$ cat config.mk
export PLATFORM = asap7
export DESIGN_NAME = out_port_arbiter
export DESIGN_NICKNAME = d
export VERILOG_FILES = /design/src/rtl/out_port_arbiter_pkg.sv /design/src/rtl/rr_pick5.sv /design/src/rtl/out_port_arbiter.sv
export SDC_FILE = /design/constraint.sdc
export NUM_CORES = 1
export LEC_CHECK = 0
export ABC_AREA = 1
export BUFFER_PORTS_ARGS = -buffer_cell BUFx3_ASAP7_75t_R
export CAP_MARGIN = 20
export CORE_UTILIZATION = 50
export CORNER = WC
export CTS_CLUSTER_DIAMETER = 20
export DETAILED_ROUTE_END_ITERATION = 7
export GPL_TIMING_DRIVEN = 0
export PLACE_DENSITY = 0.72
export SLEW_MARGIN = 40
export SYNTH_ARGS = -nofsm -noshare
export SYNTH_HDL_FRONTEND = slang
export SYNTH_SLANG_ARGS = --single-unit
$ cat constraint.sdc
# times in ps, capacitances in fF
create_clock -name clk -period 1250 [get_ports clk]
set_clock_uncertainty 20 [all_clocks]
set_input_delay 250 -clock clk [delete_from_list [all_inputs] [get_ports clk]]
set_output_delay 250 -clock clk [all_outputs]
set_load 0.5 [all_outputs]
$ cat src/rtl/out_port_arbiter_pkg.sv
// Shared router definitions: port one-hot codes, arbiter state codes.
// Imported by the output-port arbiter and its round-robin picker.
package out_port_arbiter_pkg;

    localparam int NUM_PORTS = 5;

    localparam logic [NUM_PORTS-1:0] N_PORT = 5'b00001;
    localparam logic [NUM_PORTS-1:0] E_PORT = 5'b00010;
    localparam logic [NUM_PORTS-1:0] W_PORT = 5'b00100;
    localparam logic [NUM_PORTS-1:0] S_PORT = 5'b01000;
    localparam logic [NUM_PORTS-1:0] L_PORT = 5'b10000;

    typedef enum logic {
        ARB_IDLE   = 1'b0,
        ARB_LOCKED = 1'b1
    } arb_state_e;

endpackage

$ cat src/rtl/rr_pick5.sv
// Combinational round-robin picker over the five router inputs.
// Ports: req (requests), last (one-hot previous owner), mask (bits to
// exclude), pick (one-hot winner, 0 when nothing eligible).
module rr_pick5
    import out_port_arbiter_pkg::*;
(
    input  logic [NUM_PORTS-1:0] req,
    input  logic [NUM_PORTS-1:0] last,
    input  logic [NUM_PORTS-1:0] mask,
    output logic [NUM_PORTS-1:0] pick
);

    always_comb begin
        int start;
        int idx;
        logic [NUM_PORTS-1:0] cand;
        cand  = req & ~mask;
        pick  = '0;
        start = 0;
        idx   = 0;
        // Search begins at the port just after the previous owner.
        for (int i = 0; i < NUM_PORTS; i++) begin
            if (last[i]) start = (i + 1) % NUM_PORTS;
        end
        for (int k = 0; k < NUM_PORTS; k++) begin
            idx = (start + k) % NUM_PORTS;
            if (cand[idx] && (pick == '0)) pick[idx] = 1'b1;
        end
    end

endmodule

$ cat src/rtl/out_port_arbiter.sv
// Per-output-port wormhole switch allocator: round-robin owner held for a
// whole packet, driving crossbar select (sel_out) and FIFO pops (grant).
// Ports: clk, rst (sync, active high), req, tail_in, out_ready in;
// sel_out, grant, busy, wdog_err out.
// Optional stall watchdog: define ARB_WATCHDOG_EN.
module out_port_arbiter
    import out_port_arbiter_pkg::*;
#(
    parameter int WDOG_CYCLES = 255
) (
    input  logic                 clk,
    input  logic                 rst,
    input  logic [NUM_PORTS-1:0] req,
    input  logic [NUM_PORTS-1:0] tail_in,
    input  logic                 out_ready,
    output logic [NUM_PORTS-1:0] sel_out,
    output logic [NUM_PORTS-1:0] grant,
    output logic                 busy,
    output logic                 wdog_err
);

    arb_state_e           state_q;
    logic [NUM_PORTS-1:0] sel_q;
    logic [NUM_PORTS-1:0] last_q;
    logic [NUM_PORTS-1:0] pick;
    logic [NUM_PORTS-1:0] pick_last;
    logic                 tail_xfer;

    // In IDLE sel_q is zero, so one picker serves both the fresh pick
    // (pointer last_q, no mask) and the tail re-arbitration (pointer and
    // mask both equal to the departing owner).
    assign pick_last = (state_q == ARB_LOCKED) ? sel_q : last_q;

    rr_pick5 u_pick (
        .req  (req),
        .last (pick_last),
        .mask (sel_q),
        .pick (pick)
    );

    assign grant     = sel_q & req & {NUM_PORTS{out_ready}};
    assign tail_xfer = |(grant & tail_in);
    assign sel_out   = sel_q;
    assign busy      = (state_q == ARB_LOCKED);

`ifdef ARB_WATCHDOG_EN
    localparam int CW = $clog2(WDOG_CYCLES + 1);

    logic [CW-1:0] wd_cnt_q;
    logic          wdog_err_q;
    logic          wd_hit;

    // True when this stalled cycle brings the count up to WDOG_CYCLES.
    assign wd_hit   = (wd_cnt_q >= CW'(WDOG_CYCLES - 1));
    assign wdog_err = wdog_err_q;
`else
    logic unused_wdog;
    assign unused_wdog = (WDOG_CYCLES == 0);
    assign wdog_err    = 1'b0;
`endif

    always_ff @(posedge clk) begin
        if (rst) begin
            state_q <= ARB_IDLE;
            sel_q   <= '0;
            last_q  <= L_PORT;
`ifdef ARB_WATCHDOG_EN
            wd_cnt_q   <= '0;
            wdog_err_q <= 1'b0;
`endif
        end else begin
`ifdef ARB_WATCHDOG_EN
            wdog_err_q <= 1'b0;
`endif
            unique case (state_q)
                ARB_IDLE: begin
                    if (|req) begin
                        sel_q   <= pick;
                        state_q <= ARB_LOCKED;
`ifdef ARB_WATCHDOG_EN
                        wd_cnt_q <= '0;
`endif
                    end
                end
                ARB_LOCKED: begin
                    if (tail_xfer) begin
                        last_q <= sel_q;
                        sel_q  <= pick;
                        if (pick == '0) state_q <= ARB_IDLE;
`ifdef ARB_WATCHDOG_EN
                        wd_cnt_q <= '0;
                    end else if (|grant) begin
                        wd_cnt_q <= '0;
                    end else if (wd_hit) begin
                        state_q    <= ARB_IDLE;
                        sel_q      <= '0;
                        last_q     <= sel_q;
                        wdog_err_q <= 1'b1;
                        wd_cnt_q   <= '0;
                    end else if (wd_cnt_q != CW'(WDOG_CYCLES)) begin
                        wd_cnt_q <= wd_cnt_q + 1'b1;
`endif
                    end
                end
                default: begin
                    state_q <= ARB_IDLE;
                    sel_q   <= '0;
                end
            endcase
        end
    end

endmodule

== Word level (Yosys, flattened, before mapping) ==
Index checks and enable logic that the tools add are counted.
Widths: inputs -> output; s select.
Storage, ports and cells
  flip-flop bits (word level): 11
  input bits: 13
  output and inout port bits: 12
  word-level logic and storage cells: 95
Cells by class
  $add $sub $neg: 4
  divide/modulo/power cells: 5
  order comparisons: 10
  eq/ne operators: 2
  mux-type cells: 43
  bitwise operators: 10
  reduce and logical (&&, ||, !) cells: 18
Operators by type and width (number)
  $ge 32x1->1 const B: 5
  $lt 32x5->1 const B: 5
  $mod 32x4->32 const B: 5
  $mux 32: 4
  $add 32x3->32 const B: 2
  $mux 5: 8
  $add 32x2->32 const B: 1
  $add 32x4->32 const B: 1
  $logic_not 5->1: 5
  $and 5x5->5: 4
  $or 5x5->5: 4
  $mux 1: 19
  $bmux 1 s3: 5
  $demux 1 s3: 5
  $pmux 5 s2: 1
  $reduce_or 5->1: 2
  $logic_and 1x1->1: 9
  $not 5->5: 1
  $reduce_and 2->1: 2
  $ne 2x1->1 const B: 1
  $ne 2x2->1 const B: 1
  $pmux 1 s2: 1
  $not 1->1: 1

== Depth between registers and ports, before layout ==
  depth after elaboration: 28
  gate-level depth with buffers: 27
  gate-level depth less buffers: 26

== Modules after synthesis ==
A second synthesis with hierarchy kept.
Unflattened totals
  cells, all modules: 236
  area, all modules: 25.486 um^2
By module, submodules not included
  rr_pick5: times used 1, cells an instance 137, area each 13.749 um^2, sequential area each 0.000 um^2
  out_port_arbiter: times used 1, cells an instance 99, area each 11.737 um^2, sequential area each 3.208 um^2

== Worst setup path after synthesis ==
OpenSTA, ideal clock, no wires.
  kind: flip-flop to flip-flop
  start: register state_q (netlist: busy)
  end: register state_q (netlist: busy)
  library setup time: 30.0 ps
  arrival time: 815.7 ps
  required time: 1200.0 ps
  setup slack: 384.3 ps
  stages on the path, launching flop included: 27
  buffers on the path: 2
  clock period less this slack: 865.7 ps
  cell sequence: DFFHQNx1 > BUFx12f > BUFx12f > NOR2x2 > INVx2 > NAND2x1 > AOI21x1 > AOI21x1 > AND2x2 > INVx2 > AOI21x1 > NAND2x2 > NAND2x2 > OAI21x1 > NOR3x1 > NAND2x2 > OAI21x1 > NOR2x2 > NAND3x2 > OAI21x1 > NOR2x1 > NAND3x2 > OAI21x1 > NOR2x1 > NAND2x1 > OAI21x1 > AOI21x1
On the way
  cells in the longest elaborated chain, start to end: 28
  elaborated cells on any way between the ends: 77
  those cells by class: add/sub: 4; div: 5; order compare: 10; mux: 39; bitwise: 5; reduce/logical: 14
Ends and longest elaborated chain
  start, declared: line out_port_arbiter.sv:22  | arb_state_e state_q;
  start signal, assigned: line out_port_arbiter.sv:64  | state_q <= ARB_IDLE;
  start signal, assigned: line out_port_arbiter.sv:79  | state_q <= ARB_LOCKED;
  start signal, assigned: line out_port_arbiter.sv:89  | if (pick == '0) state_q <= ARB_IDLE;
  parallel branches: the longest is 27 deep, another holds $add 32x2->32
  $pmux 1 s2 *: line out_port_arbiter.sv:75  | unique case (state_q)
Every way passes the cells marked *. The select of a mux whose other input is x is not followed.
A chain may end at the register's enable or synchronous reset.

== Worst setup path after layout ==
Same ends and word-level chain as after synthesis.

==> metrics.txt <==
crit path DAT roughly 950 ps; fraction of M2 tracks used by global routing 0.1874; worst-case headroom to the max-slew limit 0.5834; Final period util 0.7393; register area share after synthesis 0.1279; count of max-cap constraint violations 0; DRC marker count from the first detailed-route iteration 40; startpoint kind of the worst setup timing path flip-flop; total clock sinks 11; Post-Syn Area about 25 sq um; final setup TNS 0 ps; Placeable Area 47.39 sq um; M4 routing resource usage after global routing 0.01396; final WL roughly 470 um; port bufs 23; final net count 272; first-pass GRT wire length ~810 um; number of cells produced by synthesis 231; standard cell area after detailed placement around 29 sq um; total I/O pin count 25; Tightest Hold Check Type flip-flop to flip-flop; detailed placer's ending HPWL roughly 390 um; number of placement rows 25; post-layout instance area a little under 30 sq um; Post-Synthesis Net Count between 200 and 250; yosys synthesis warning count 1; total congestion overflow 0; f_max between 1000 and 1500 MHz; critical path fanouts, max 10; Mapped Avg Cell Area 0.1086 sq um; kind of critical path flip-flop to flip-flop; Final Hold Violating Endpoints 0; number of antenna cells inserted 0; most common library cell in the layout ignoring fill and taps INVx1; clock root cell BUFx2; required arrival time at the worst endpoint ~1300 ps; vias in the first global route about 1900; TritonCTS clock tree done; PwrDens about 2500 nW/um^2; Pwr Total around 0.073 mW; dominant cells by area after synthesis OAI21x1 14%, DFFHQNx1 13%, NAND2x1 9.8%; Syn-to-layout area delta 15.52%; height of the die between 9 and 10 um; flop and latch count out of synthesis 11; via/cell ratio 6.318; final period demand of the worst path about 900 ps; Max Buffers Root-to-Sink 2; clock insertion delay at the later pin of the skew report slightly above 60 ps; cell taking the most area after synthesis OAI21x1; result of the run finished, final reports clean; portion of synthesized cell area occupied by the leading cell type 0.1442; static power due to leakage about 360 nW; number of different library cells in the post-synthesis netlist 33; element type at the critical path end flip-flop; number of max-slew violations in the final report 0; area occupied by multi-input gates approximately 18 sq um; H-tree levels 1; die footprint between 80 and 90 sq um; RD Place Congestion between 0.5 and 0.6; DR DRC count 0; CTS Hold Bufs 0; ratio of cells with drive above 1 in the final layout 0.3566; overall via count from detail_route ~2000; Initial Utilization 0.5292; Avg WL per Cell about 1.5 um; count of TritonRoute iterations in the first routing pass 3; CTS clk-pin slew, worst paths around 35 ps; busiest layer in global routing M2; most frequent cells in the layout 35 x INVx1, 31 x OAI21x1, 28 x NAND2x1, 23 x BUFx3, 18 x NOR2x1; Total Routing Usage GR 0.07797; number of buffers inserted during clock tree synthesis 3; post-CTS resize count 0; fillers just over 300; GRT M3 Usage 0.1488; largest net degree at the start of global routing 11; RSZ-0062 raised after global routing no; worst vdd rail ir drop 0.5364 mV; buffer count from post-CTS setup fixing 0; area taken by flip-flops and latches between 3 and 4 sq um; Die Width approximately 9.1 um; count of antenna-violating nets left after detailed routing 0; Worst Max-Slew Pin Slew 133.3 ps; total setup violations reported at the end of the flow 0
[synth_stat cells (all sizes together)]
library cell	number
AND2	11
AND3	7
AO21	6
AO221	4
AO31	1
AO32	1
AOI21	14
AOI211	1
BUF	9
DFFHQN	11
INV	47
NAND2	36
NAND3	5
NOR2	24
NOR3	3
OA21	10
OA211	6
OAI21	31
OAI22	1
OR3	1
OR4	1
TIELO	1
[cell type report]
| type | instances | area share |
|---|---|---|
| Tie cell | 1 | 0.001510 |
| Timing Repair Buffer | 23 | 0.06945 |
| Clock buffer | 4 | 0.01459 |
| Tap cell | 50 | 0.05033 |
| Inverter | 47 | 0.08002 |
| Sequential cell | 11 | 0.1107 |
| Buffer | 9 | 0.04278 |
| Multi-Input combinational cell | 163 | 0.6306 |
[sequential cells by signal, summed over array words and instances, names as in the netlist]
| name | count |
|---|---|
| busy | 1 |
| last_q | 5 |
| sel_out | 5 |
[worst max-delay path: stages, from the launching register on]
cell      delay (ps)
DFFHQNx1          96
BUFx12f           40
BUFx12f           32
NAND2x2           19
OAI21x1           29
AOI21x1           71
AOI21x1           66
OAI21x1           37
INVx1             22
AOI21x1           27
NAND2x2           24
NAND2x2           22
OAI21x1           24
NOR3x1            33
NAND2x2           28
OAI21x1           34
NOR2x2            28
NAND3x2           40
OAI21x1           26
NOR2x1            33
NAND3x2           30
OAI21x1           29
NOR2x1            27
NAND2x1           24
OAI21x1           18
AOI21x1           19
[per-layer routing]
| metal | share of wire | wire [um] | vias to the layer above |
|---|---|---|---|
| M1 | - | - | 798 |
| M2 | 0.41 | 196 | 1038 |
| M5 | 0.047 | 22 | 0 |
| M4 | 0.057 | 27 | 23 |
| M6 | 0 | 0 | 0 |
| M7 | 0 | 0 | - |
| M3 | 0.48 | 227 | 87 |
[cells by family (layout without fill, tap and decap cells)]
logic type / Yosys count / in the layout / share of synthesized area
simple gates: 88 / 88 / 0.3797
compound gates: 75 / 75 / 0.3488
flops: 11 / 11 / 0.1279
buf+inv: 56 / 83 / 0.1419
other cells: 1 / 1 / 0.001744
[per-stage QoR]
stage | worst slack [ps] | hold slack [ps] | util | instances
finish | 325.8 | 89.73 | 0.6114 | 308
global route | 278.7 | 94.44 | 0.6114 | 308
CTS | 323.1 | 89.53 | 0.6114 | 308
detailed placement | 314.7 | 89.39 | 0.6025 | 304
global placement | 318.0 | 88.99 | 0.6025 | 304
floorplan | 384.3 | 85.57 | - | 231
[path summary, 6_finish.rpt]
check | start | endpoint | slack [ps] | depth (start not counted)
max | busy | busy | 326 | 25
min | last_q[4] | last_q[4] | 90 | 2
max reg2reg | busy | busy | 326 | 25
min reg2reg | last_q[4] | last_q[4] | 90 | 2
[power breakdown]
part           internal, mW  switching [mW]  leakage (nW)
clock               0.00453         0.00295          7.07
sequential           0.0103         0.00127          30.5
combinational        0.0205          0.0328           323
(Power assumes the default switching activity.)
